===== src/rtl/mpi_rx_credit_buffer.sv =====
// mpi_rx_credit_buffer
// Credit-based receive FIFO sitting directly downstream of sender_mpi.
// Flits pushed on valid_i/data_i are buffered in a DEPTH-entry circular FIFO
// and presented to the local consumer over valid_o/ready_i. Every drained entry
// returns one registered yummy_o credit pulse to the sender, whose credit
// counter starts at DEPTH, so a well-behaved sender can never overrun us.
// A flit arriving into a full FIFO (no same-cycle dequeue) is dropped and
// latches the sticky overflow_o flag.

module mpi_rx_credit_buffer #(
    parameter int DATA_WIDTH = 64,
    parameter int DEPTH      = 4
) (
    input  logic                     clk_i,
    input  logic                     rst_i,
    input  logic                     valid_i,
    input  logic [DATA_WIDTH-1:0]    data_i,
    output logic                     yummy_o,
    output logic                     valid_o,
    output logic [DATA_WIDTH-1:0]    data_o,
    input  logic                     ready_i,
    output logic [$clog2(DEPTH):0]   count_o,
    output logic                     overflow_o
);

    localparam int PTR_W = $clog2(DEPTH);
    localparam int CNT_W = PTR_W + 1;
    localparam logic [CNT_W-1:0] FULL_COUNT = CNT_W'(DEPTH);

    // Registered state and next-state values
    logic [PTR_W-1:0]  wr_ptr_q, wr_ptr_d;
    logic [PTR_W-1:0]  rd_ptr_q, rd_ptr_d;
    logic [CNT_W-1:0]  count_q, count_d;
    logic              yummy_q, yummy_d;
    logic              overflow_q, overflow_d;

    // Storage, flattened so each entry is driven from its own generate scope
    logic [DEPTH-1:0][DATA_WIDTH-1:0] mem_flat;

    // Handshake decodes
    logic empty;
    logic full;
    logic enq;
    logic deq;
    logic drop;

    // Decide what happens this cycle: dequeue, enqueue and overflow drop.
    // A full FIFO still accepts a flit when the head leaves in the same cycle.
    always_comb begin
        empty = (count_q == '0);
        full  = (count_q == FULL_COUNT);
        deq   = !empty && ready_i;
        enq   = valid_i && (!full || deq);
        drop  = valid_i && full && !deq;
    end

    // Next-state for pointers, occupancy, credit pulse and sticky overflow.
    // Pointers wrap naturally because DEPTH is a power of two.
    always_comb begin
        wr_ptr_d   = wr_ptr_q;
        rd_ptr_d   = rd_ptr_q;
        count_d    = count_q;
        yummy_d    = deq;
        overflow_d = overflow_q | drop;

        if (enq) begin
            wr_ptr_d = wr_ptr_q + PTR_W'(1);
        end
        if (deq) begin
            rd_ptr_d = rd_ptr_q + PTR_W'(1);
        end

        unique case ({enq, deq})
            2'b10:   count_d = count_q + CNT_W'(1);
            2'b01:   count_d = count_q - CNT_W'(1);
            default: count_d = count_q;
        endcase
    end

    // Control state registers; reset discards buffered flits and pending credits
    always_ff @(posedge clk_i) begin
        if (rst_i) begin
            wr_ptr_q   <= '0;
            rd_ptr_q   <= '0;
            count_q    <= '0;
            yummy_q    <= 1'b0;
            overflow_q <= 1'b0;
        end else begin
            wr_ptr_q   <= wr_ptr_d;
            rd_ptr_q   <= rd_ptr_d;
            count_q    <= count_d;
            yummy_q    <= yummy_d;
            overflow_q <= overflow_d;
        end
    end

    // One register per FIFO entry; entries are cleared on reset so data_o
    // reads zero out of reset.
    generate
        for (genvar gi = 0; gi < DEPTH; gi++) begin : g_entry
            logic [DATA_WIDTH-1:0] entry_q;
            logic [DATA_WIDTH-1:0] entry_d;

            // Capture the incoming flit when this entry is the write target
            always_comb begin
                entry_d = entry_q;
                if (enq && (wr_ptr_q == PTR_W'(gi))) begin
                    entry_d = data_i;
                end
            end

            // Entry storage register
            always_ff @(posedge clk_i) begin
                if (rst_i) begin
                    entry_q <= '0;
                end else begin
                    entry_q <= entry_d;
                end
            end

            assign mem_flat[gi] = entry_q;
        end
    endgenerate

    // Outputs come straight from registered state; the head read is a mux,
    // so there is no same-cycle bypass from data_i to data_o.
    assign valid_o    = !empty;
    assign data_o     = mem_flat[rd_ptr_q];
    assign count_o    = count_q;
    assign yummy_o    = yummy_q;
    assign overflow_o = overflow_q;

endmodule


===== config.mk =====
export PLATFORM = asap7
export DESIGN_NAME = mpi_rx_credit_buffer
export DESIGN_NICKNAME = d
export VERILOG_FILES = /design/src/rtl/mpi_rx_credit_buffer.sv
export SDC_FILE = /design/constraint.sdc
export NUM_CORES = 1
export LEC_CHECK = 0
export ABC_AREA = 1
export BUFFER_PORTS_ARGS = -buffer_cell BUFx2_ASAP7_75t_R
export CAP_MARGIN = 0
export CORE_UTILIZATION = 55
export CORNER = WC
export DETAILED_ROUTE_END_ITERATION = 10
export PLACE_DENSITY = 0.77
export SLEW_MARGIN = 40
export SYNTH_ARGS = -nofsm -noshare
export SYNTH_HDL_FRONTEND = slang
export SYNTH_SLANG_ARGS = --single-unit

===== constraint.sdc =====
# times in ps, capacitances in fF
create_clock -name clk_i -period 497 [get_ports clk_i]
set_input_delay 99.4 -clock clk_i [delete_from_list [all_inputs] [get_ports clk_i]]
set_output_delay 99.4 -clock clk_i [all_outputs]
set_load 1 [all_outputs]

Word level (Yosys, flattened, before mapping)
Cells that the tools add are included.
Storage, ports and cells
  logic and storage cells: 39
  flip-flop bits (word level): 265
Operators by class
  reduce and logical (&&, ||, !) cells: 15
  $lt $le $gt $ge: 1
  $add $sub $neg: 4
  bitwise operators: 1
  multiplexer cells: 3
  equal/unequal tests: 6
Operator list (count)
  binary-select mux 64 bit (select 2 bit): 1
  2-to-1 mux 64 bit: 1
  logical AND 1 bit: 8
  equality test 2 bit, second input constant: 3
  one-hot mux 3 bit (2 select lines): 1
  adder 2 x 1 -> 2 bit, second input constant: 2
  equality test 2 x 1 -> 1 bit, second input constant: 2
  adder 3 x 1 -> 3 bit, second input constant: 1
  equality test 3 bit, second input constant: 1
  zero test 1 bit: 3
  zero test 3 bit: 1
  < comparator 2 x 3 -> 1 bit, second input constant: 1
  subtractor 3 x 1 -> 3 bit, second input constant: 1
  zero test 2 bit: 1
  nonzero test 2 bit: 1
  logical OR 1 bit: 1
  OR 1 bit: 1

Depth between registers and ports, before layout
Gate-level depths: netlist (run 1).
  word-level depth: 7
  depth in mapped cells: 9
  mapped depth without buffers: 7

Worst setup path after synthesis (run 1)
OpenSTA, ideal clock, no wires.
  path kind: flip-flop to output port
  from: reg rd_ptr_q[0]
  to: out data_o[22]
  path buffers: 2
  path slack: 103.6 ps
  data arrival time: 294.0 ps
  cell stages (with the launch flop): 7
  required time: 397.6 ps
  cells stage by stage: DFFHQNx1 -> INVx1 -> BUFx2 -> BUFx2 -> AO21x1 -> AO21x1 -> NAND2x1
Between the ends
  cells in the longest elaborated chain, start to end: 2
Ends and longest elaborated chain
  from (decl): RTL line 32  | logic [PTR_W-1:0] rd_ptr_q, rd_ptr_d;
  from (signal assigned): RTL line 90  | rd_ptr_q <= rd_ptr_d;
  binary-select mux 64 bit (select 2 bit): RTL line 128  | assign data_o = mem_flat[rd_ptr_q];
  2-to-1 mux 64 bit (implied by the code): RTL line 128
  to (decl): RTL line 20  | output logic [DATA_WIDTH-1:0] data_o,
Every way passes these cells. The select of a mux whose other input is x is not followed.

Final worst setup path (run 1)
  from: reg rd_ptr_q[1]
  to: out data_o[5]
The elaborated chain is that of the path after synthesis.

==> results of run 1 <==
==> cell usage after synthesis, drive strengths merged <==
| cell | number |
|---|---|
| NAND3 | 1 |
| INV | 13 |
| OR3 | 1 |
| AND2 | 3 |
| OAI21 | 7 |
| NAND2 | 328 |
| BUF | 156 |
| DFFHQN | 265 |
| OA21 | 4 |
| AO21 | 515 |
| NOR2 | 7 |
| AND3 | 7 |
| AOI21 | 260 |
==> worst register-to-register path, stage by stage (launching register included) <==
cell and delay [ps]:
DFFHQNx1 117, NOR2x1 46, AOI21x1 50, AND3x1 62, BUFx6f 85, NAND2x1 51
AOI21x1 23
==> through the flow <==
step / TNS, ps / worst slack [ps] / instance area [um^2] / cells
after detailed placement: 0 / 42.9 / 205 / 1733
final: -3803 / -68.6 / 219 / 1809
after CTS: -3965 / -66.8 / 217 / 1805
after global placement: 0 / 46.3 / 204 / 1729
after floorplan: 0 / 104 / 200 / 1567
after global routing: -5099 / -87.1 / 219 / 1809
==> registers in the layout, summed over array words and instances (netlist names) <==
register and flops:
g_entry.entry_q 256, count_o 3, rd_ptr_q 2, wr_ptr_q 2, overflow_o 1, yummy_o 1
==> cell usage in the layout (no fill, tap or decap), types with 2 or more instances in the layout <==
master | netlist | routed
AND2x2 | 3 | 3
AND3x1 | 7 | 7
AO21x1 | 515 | 515
AOI21x1 | 260 | 260
BUFx10 | 0 | 4
BUFx12f | 12 | 11
BUFx16f | 0 | 3
BUFx2 | 101 | 109
BUFx3 | 26 | 49
BUFx4 | 0 | 8
BUFx4f | 14 | 13
BUFx5 | 0 | 4
BUFx6f | 3 | 19
BUFx8 | 0 | 35
DFFHQNx1 | 265 | 262
DFFHQNx3 | 0 | 3
INVx1 | 12 | 9
INVx6 | 0 | 2
NAND2x1 | 327 | 327
NOR2x1 | 6 | 6
OA21x2 | 4 | 4
OAI21x1 | 7 | 7
==> routing by layer <==
layer	track usage	vias to the layer above	wire length (um)
M6	0	0	3
M5	0.0207	2	107
M2	0.291	8005	1640
M4	0.0251	126	526
M7	0	-	0
M1	-	5505	-
M3	0.251	1002	2210
==> path summary, 6_finish.rpt <==
| check | from | to | slack [ps] | depth (start not counted) |
|---|---|---|---|---|
| hold reg to reg | g_entry[1].entry_q[36] | g_entry[1].entry_q[36] | 96 | 2 |
| hold / removal | data_i[40] | g_entry[0].entry_q[40] | 13 | 3 |
| setup reg to reg | count_o[2] | g_entry[1].entry_q[14] | 38 | 6 |
| setup / recovery | rd_ptr_q[1] | data_o[5] | -69 | 6 |
==> timing repair <==
| item | in CTS | in global routing |
|---|---|---|
| gates cloned | 8 | 2 |
| resized for setup | 76 | 19 |
| pin swaps | 20 | 9 |
| endpoints found under the setup margin | 64 | 64 |
| setup buffers | 3 | 0 |
| endpoints found under the hold margin | 0 | 0 |
==> cell type report <==
class,instances,share of cell area
timing repair buffer,196,0.0925
clock inverter,1,0.000334
timing repair inverter,1,0.000534
tap,140,0.0187
inverter,13,0.00440
clock buffer,60,0.0394
sequential,265,0.354
multi-input combinational,1133,0.490
==> power by group <==
part           switching (mW)  internal (mW)  leakage, nW
registers              0.0125          0.531          687
logic                   0.161          0.126         2050
clock network           0.179          0.247          156
==> cell families after synthesis <==
logic type | Yosys count | synth area share
AND/OR/NAND/NOR | 347 | 0.153
flip-flops | 265 | 0.386
AO/OA/AOI/OAI | 786 | 0.383
buffers and inverters | 169 | 0.0777
==> flow_summary.yaml, run 1 <==
cts:
  htreeDepth: 2
  clk_pin_slew_ps: 22
  cts_tree: "done"
  cts.sinks: 265
  cts_root_buf: "BUFx4"
  postCtsHoldBufs: 0
  cts_buffers: 35
  clock_latency_ps: 135
  clockBufferDepth: 3
timing:
  holdWs_ps: 13.2
  worst_pin_slew_ps: 194
  clock.fmax_mhz: 1770
  finalSetupViolCount: 64
  fin_worst_skew_ps: 10.6
  fin_crit_ps: 566
  rsz0062_at_grt: "yes"
  fin_ws_ps: -68.6
  slew_viol_final: 0
  hold_violations: 0
  fin_crit_sh: 1.14
  relSlewSlack: 0.393
setup_path:
  worstPathMaxFanout: 15
  cp_top_family: "buffers and inverters"
  max_stage_delay_ps: 112
  worst_setup_path_start_kind: "flop"
  cp.arrival_ps: 466
  worst-path-buf-inv: 3
  cp_common_cell: "AO21x1"
  cp_slowest_cell: "DFFHQNx3"
  path_class: "reg2out"
  end_kind: "output pin"
  cp.required_ps: 398
  path_cells: "BUFx12f > BUFx16f > AO21x1 > AO21x1 > NAND2x1 > BUFx3"
layout:
  drive_above_1_share: 0.164
  seqCellArea_um2: 77.4
  syn2layout_area_growth_pct: 9.31
  multi_input_area_um2: 107
  final_util: 0.608
  fin_nets: 1713
  final.fill_count: 1974
  n_antenna_cell: 0
synthesis:
  syn_nets: 1635
  yosysWarnings: 1
  yosysTopAreaCell: "DFFHQNx1"
  syn_area_per_cell_um2: 0.128
  yosysSeqAreaShare: 0.386
  ys_seq_elements: 265
  synth_area_um2: 200
  syn_inst: 1567
  synthDistinctLibCells: 20
  yosysTopAreaCellShare: 0.386
  synth_area_leaders: "DFFHQNx1 39%, AO21x1 23%, AOI21x1 15%"
job:
  maxCapViolations: 0
global_route:
  overflow: 0
  grt_pass1_wl_mm: 6.96
  grt.total_usage: 0.121
  grt_max_degree: 90
  grt_pass1_vias: 13600
floorplan:
  core-area_um2: 359
  die_x_um: 21.1
  fp-row-count: 70
  die_h_um: 21.1
  die-area_um2: 444
  num_io_pins: 138
  start_util: 0.557
detailed_routing:
  drtAntennaViolNets: 0
  routed_wl_mm: 4.49
  vias: 14600
  via_per_inst: 8.09
  drt_iter0_markers: 304
  first_pass_iters: 3
  drc_errors: 0
  wl_per_cell_um: 2.48
placement:
  hpwl_mm: 2.53
  place_congestion: 0.544
  numPortBuffers: 137
power:
  p_per_area_nw_per_um2: 5760
  peakVddDrop_uv: 1880
  power_mw: 1.26
  p_leak_nw: 2890
status:
  violations: "negative setup slack"
  outcome: "complete, but fails checks"
min_path:
  hold_path_class: "in2reg"
Note: power is estimated with default switching activity, not from simulation.
==> inputs of run 2 (changes only) <==
--- a/config.mk
+++ b/config.mk
@@ -7,11 +7,12 @@
 export LEC_CHECK = 0
 export ABC_AREA = 1
 export BUFFER_PORTS_ARGS = -buffer_cell BUFx2_ASAP7_75t_R
-export CAP_MARGIN = 0
+export CAP_MARGIN = 20
 export CORE_UTILIZATION = 55
 export CORNER = WC
 export DETAILED_ROUTE_END_ITERATION = 10
 export PLACE_DENSITY = 0.77
+export RECOVER_POWER = 50
 export SLEW_MARGIN = 40
 export SYNTH_ARGS = -nofsm -noshare
 export SYNTH_HDL_FRONTEND = slang
==> run 2 against run 1 <==
Effect of this change: the run still ends with negative setup slack unresolved; total power about the same; critical path depth is the same; final cell count unchanged; register-to-register slack got worse by 36 ps; die area did not move; core utilization fell by 0.069 points; first-iteration DRC count shrank 0.66%; critical path type unchanged; largest cell class unchanged.
==> flow_summary.yaml, run 2 (synthesis results as in run 1) <==
status:
  violations: "negative setup slack"
  outcome: "complete, but fails checks"
global_route:
  grt.total_usage: 0.121
  grt_pass1_wl_mm: 6.96
  overflow: 0
  grt_max_degree: 90
  grt_pass1_vias: 13600
floorplan:
  die_x_um: 21.1
  start_util: 0.557
  die_h_um: 21.1
  core-area_um2: 359
  die-area_um2: 444
  num_io_pins: 138
  fp-row-count: 70
layout:
  largest_reg_flops: 256
  final_cell_mix: "515 x AO21x1, 328 x NAND2x1, 262 x DFFHQNx1"
  top_register: "g_entry.entry_q"
  final_common_cell: "AO21x1"
  drive_above_1_share: 0.164
  n_antenna_cell: 0
  fin_nets: 1713
  syn2layout_area_growth_pct: 9.19
  final.fill_count: 1977
cts:
  cts_tree: "done"
  clock_latency_ps: 135
  cts_root_buf: "BUFx4"
  clockBufferDepth: 3
  cts.sinks: 265
  cts_buffers: 35
  htreeDepth: 2
  clk_pin_slew_ps: 22
placement:
  numPortBuffers: 137
  place_congestion: 0.544
  hpwl_mm: 2.53
  pre_cts_slack_ps: 42.9
timing:
  fin_crit_ps: 567
  fin_crit_sh: 1.14
  finalSetupViolCount: 64
  clock.fmax_mhz: 1770
  relSlewSlack: 0.266
  hold_violations: 0
  holdWs_ps: 13.4
  rsz0062_at_grt: "yes"
  worst_pin_slew_ps: 235
  fin_worst_skew_ps: 10.9
  fin_ws_ps: -69.6
  slew_viol_final: 0
detailed_routing:
  drt_iter0_markers: 302
  via_per_inst: 8.09
  first_pass_iters: 3
  wl_per_cell_um: 2.49
  vias: 14600
  drc_errors: 0
  routed_wl_mm: 4.50
  drtAntennaViolNets: 0
job:
  maxCapViolations: 0
setup_path:
  cp.arrival_ps: 467
  max_stage_delay_ps: 112
  worstPathMaxFanout: 15
  cp.required_ps: 398
  path_cells: "BUFx12f > BUFx16f > AO21x1 > AO21x1 > NAND2x1 > BUFx3"
  cp_slowest_cell: "DFFHQNx3"
  path_class: "reg2out"
  worst_setup_path_start_kind: "flop"
  end_kind: "output pin"
  cp_common_cell: "AO21x1"
  rrSetupSlack_ps: 2
power:
  p_per_area_nw_per_um2: 5770
  p_leak_nw: 2880
  peakVddDrop_uv: 1880
min_path:
  hold_path_class: "in2reg"
[run 2: cell types whose count changed in the layout (fill, tap and decap cells not counted)]
cell / delta
NAND2x1: +1
NAND2x2: -1
BUFx6f: -2
BUFx4: +2
BUFx2: +3
BUFx3: -1
BUFx5: -2
[run 2: per-stage QoR]
stage	util	instance area, um^2	TNS [ps]	power (mW)	std cells
floorplan	-	200	0	0.774	1567
global placement	0.569	204	0	0.828	1729
detailed placement	0.571	205	0	0.832	1733
CTS	0.605	217	-3965	1.26	1805
global route	0.608	218	-5216	1.29	1809
finish	0.608	218	-3859	1.26	1809
[run 2: area by class of cell]
cell class	instances	area, um^2	share of cell area
Clock buffer	60	8.62	0.0395
Clock inverter	1	0.0729	0.000334
Inverter	13	0.962	0.00441
Multi-Input combinational cell	1133	107	0.491
Sequential cell	265	77.4	0.354
Tap cell	140	4.08	0.0187
Timing Repair Buffer	196	20.0	0.0917
Timing Repair inverter	1	0.117	0.000534
[run 2: path summary, 6_finish.rpt]
check                                            start                      to  depth (start not counted)
worst max-delay path                       rd_ptr_q[1]               data_o[5]                          6
worst min-delay path                        data_i[40]  g_entry[0].entry_q[40]                          3
worst max register to register              count_o[2]  g_entry[3].entry_q[58]                          6
worst min register to register  g_entry[1].entry_q[36]  g_entry[1].entry_q[36]                          2
[run 2: timing repair]
action / 4_1_cts / 5_1_grt
cloned: 8 / 2
hold buffers: 0 / 0
setup buffers: 3 / 0
pin swaps: 20 / 9
setup endpoints to repair: 64 / 64
hold endpoints to repair: 0 / 0
gates resized for setup: 76 / 19
[run 2: metal layers]
layer	GRT usage	wire (um)	vias up
M2	0.291	1650	8016
M3	0.251	2230	990
M4	0.0251	520	120
M6	0	0	0
M1	-	-	5505
M7	0	0	-
M5	0.0207	105	0
[run 2: power breakdown]
group	total [mW]	switching, mW	internal [mW]
clock	0.426	0.179	0.247
combinational	0.289	0.161	0.126
sequential	0.545	0.0124	0.531
[run 2: critical path: cells and delay by family, from the launching register on]
| kind | cells | cell delay (ps) |
|---|---|---|
| buffers and inverters | 3 | 118 |
| and+or+nand+nor | 1 | 26 |
| DFF | 1 | 112 |
| AOI/OAI and AO/OA | 2 | 69 |
==> inputs of run 3 (changes only) <==
--- a/config.mk
+++ b/config.mk
@@ -6,8 +6,9 @@
 export NUM_CORES = 1
 export LEC_CHECK = 0
 export ABC_AREA = 1
-export BUFFER_PORTS_ARGS = -buffer_cell BUFx2_ASAP7_75t_R
+export BUFFER_PORTS_ARGS = -buffer_cell BUFx3_ASAP7_75t_R
 export CAP_MARGIN = 20
+export CORE_ASPECT_RATIO = 0.75
 export CORE_UTILIZATION = 55
 export CORNER = WC
 export DETAILED_ROUTE_END_ITERATION = 10
==> run 3 against run 2 <==
Effect of this change: die area increased by 0.18%; total power decreased by 2.4%; clock power decreased by 9.2%; the flow still finishes with violations (negative setup slack); design area increased by 0.55%; register-to-register slack improved by 7 ps; wire length increased by 3.8%; global-route usage increased by 0.30 points; flip-flop and latch count unchanged; combinational power increased by 3%; fmax increased by 0.66%; critical path depth unchanged.
==> flow_summary.yaml, run 3 (synthesis results as in run 1) <==
status:
  outcome: "complete, but fails checks"
  violations: "negative setup slack"
min_path:
  min_path_cells: 3
  hp-start: "data_i[48]"
  min_to: "g_entry[3].entry_q[48]"
  hold_path_class: "in2reg"
placement:
  dpl_cell_area_um2: 208
  numPortBuffers: 137
  hpwl_mm: 2.75
  dp_cells: 1726
  place_congestion: 0.545
  pre_cts_slack_ps: 39.3
layout:
  n_antenna_cell: 0
  seqCellArea_um2: 77.4
  final_cell_area_um2: 220
  top_register: "g_entry.entry_q"
  drive_above_1_share: 0.156
  syn2layout_area_growth_pct: 9.79
  final.fill_count: 1853
  final_cell_mix: "515 x AO21x1, 328 x NAND2x1, 262 x DFFHQNx1"
  fin_nets: 1712
  final_common_cell: "AO21x1"
  instances_no_fill: 1774
  multi_input_area_um2: 107
  largest_reg_flops: 256
  final_util: 0.617
timing:
  fin_ws_ps: -65.8
  clock.fmax_mhz: 1780
  relSlewSlack: 0.132
  worst_pin_slew_ps: 278
  slew_viol_final: 0
  rsz0062_at_grt: "yes"
  finalSetupViolCount: 64
  holdWs_ps: 18.2
  setup_tns_ps: -3341
  fin_crit_sh: 1.13
  fin_worst_skew_ps: 11.1
  hold_violations: 0
  fin_crit_ps: 563
detailed_routing:
  drc_errors: 0
  route.m4.wl_um: 579
  wl_m3_mm: 2.21
  via_per_inst: 8.37
  wl_per_cell_um: 2.63
  m2_length_mm: 1.76
  vias: 14900
  drtAntennaViolNets: 0
  routed_wl_mm: 4.67
  first_pass_iters: 4
  drt_iter0_markers: 344
cts:
  clockBufferDepth: 3
  postCtsHoldBufs: 0
  htreeDepth: 1
  clk_pin_slew_ps: 28
  clock_latency_ps: 120
  cts_tree: "done"
  cts_buffers: 16
  cts_root_buf: "BUFx8"
  cts.sinks: 265
floorplan:
  fp-row-count: 60
  die-area_um2: 445
  core-area_um2: 356
  start_util: 0.562
  num_io_pins: 138
  die_h_um: 18.5
  die_x_um: 24.0
setup_path:
  rrSetupSlack_ps: 9
  worstRegToRegCells: 8
  crit-reg2reg-capture: "g_entry[2].entry_q[37]"
  path_class: "reg2out"
  worstPathMaxFanout: 22
  worst_setup_path_start_kind: "flop"
  cp_slowest_cell: "DFFHQNx3"
  end_kind: "output pin"
  cp.required_ps: 398
  reg2reg_from: "count_o[2]"
  cp.arrival_ps: 463
  max_stage_delay_ps: 113
  path_cells: "BUFx6f > BUFx12f > BUFx8 > AO21x1 > NAND2x1 > BUFx3"
power:
  peakVddDrop_uv: 3490
  p_per_area_nw_per_um2: 5600
  power_mw: 1.23
  p_leak_nw: 2980
global_route:
  grt.total_usage: 0.124
  grt_pass1_wl_mm: 7.22
  grt_pass1_vias: 13400
  overflow: 0
  grt_max_degree: 67
job:
  maxCapViolations: 0
run 3: worst max-delay path: cells and delay by family (launching register included):
| family | cells | cell delay [ps] |
|---|---|---|
| compound gates | 1 | 46 |
| buf+inv | 4 | 154 |
| flops | 1 | 113 |
| simple gates | 1 | 26 |
run 3: how the worst max path moves through the flow:
stage                                  endpoint  slack [ps]  cells past startpoint   startpoint
after global routing                 data_o[54]         -77                      7  rd_ptr_q[1]
after floorplan                      data_o[22]         104                      6  rd_ptr_q[0]
after global placement    g_entry[1].entry_q[1]          44                      7      valid_i
final                                data_o[50]         -66                      6  rd_ptr_q[1]
after detailed placement              data_o[7]          39                      5  rd_ptr_q[1]
after CTS                            data_o[48]         -62                      7  rd_ptr_q[1]
run 3: report_power, final:
group | leakage, nW | switching (mW) | internal (mW) | total, mW
logic | 2150 | 0.163 | 0.133 | 0.299
clock network | 139 | 0.179 | 0.207 | 0.387
registers | 687 | 0.0123 | 0.531 | 0.544
total | 2980 | 0.355 | 0.872 | 1.23
run 3: cell type report:
type / count / share of cell area
Inverter: 13 / 0.00385
Clock inverter: 4 / 0.00272
Timing Repair Buffer: 215 / 0.109
Multi-Input combinational cell: 1133 / 0.488
Tap cell: 120 / 0.0159
Clock buffer: 24 / 0.0282
Sequential cell: 265 / 0.352
run 3: repair_timing:
item / 4_1_cts / 5_1_grt
setup buffers: 4 / 0
gates resized for setup: 38 / 7
gates cloned: 12 / 0
setup endpoints to repair: 64 / 64
pin swaps: 21 / 10
run 3: per-layer routing:
| layer | global-route usage | part of all wire | vias to the layer above |
|---|---|---|---|
| M7 | 0 | 0 | - |
| M6 | 0 | 0 | 0 |
| M5 | 0.0207 | 0.027 | 0 |
| M4 | 0.0243 | 0.12 | 111 |
| M3 | 0.245 | 0.47 | 1084 |
| M2 | 0.315 | 0.38 | 8173 |
| M1 | - | - | 5489 |
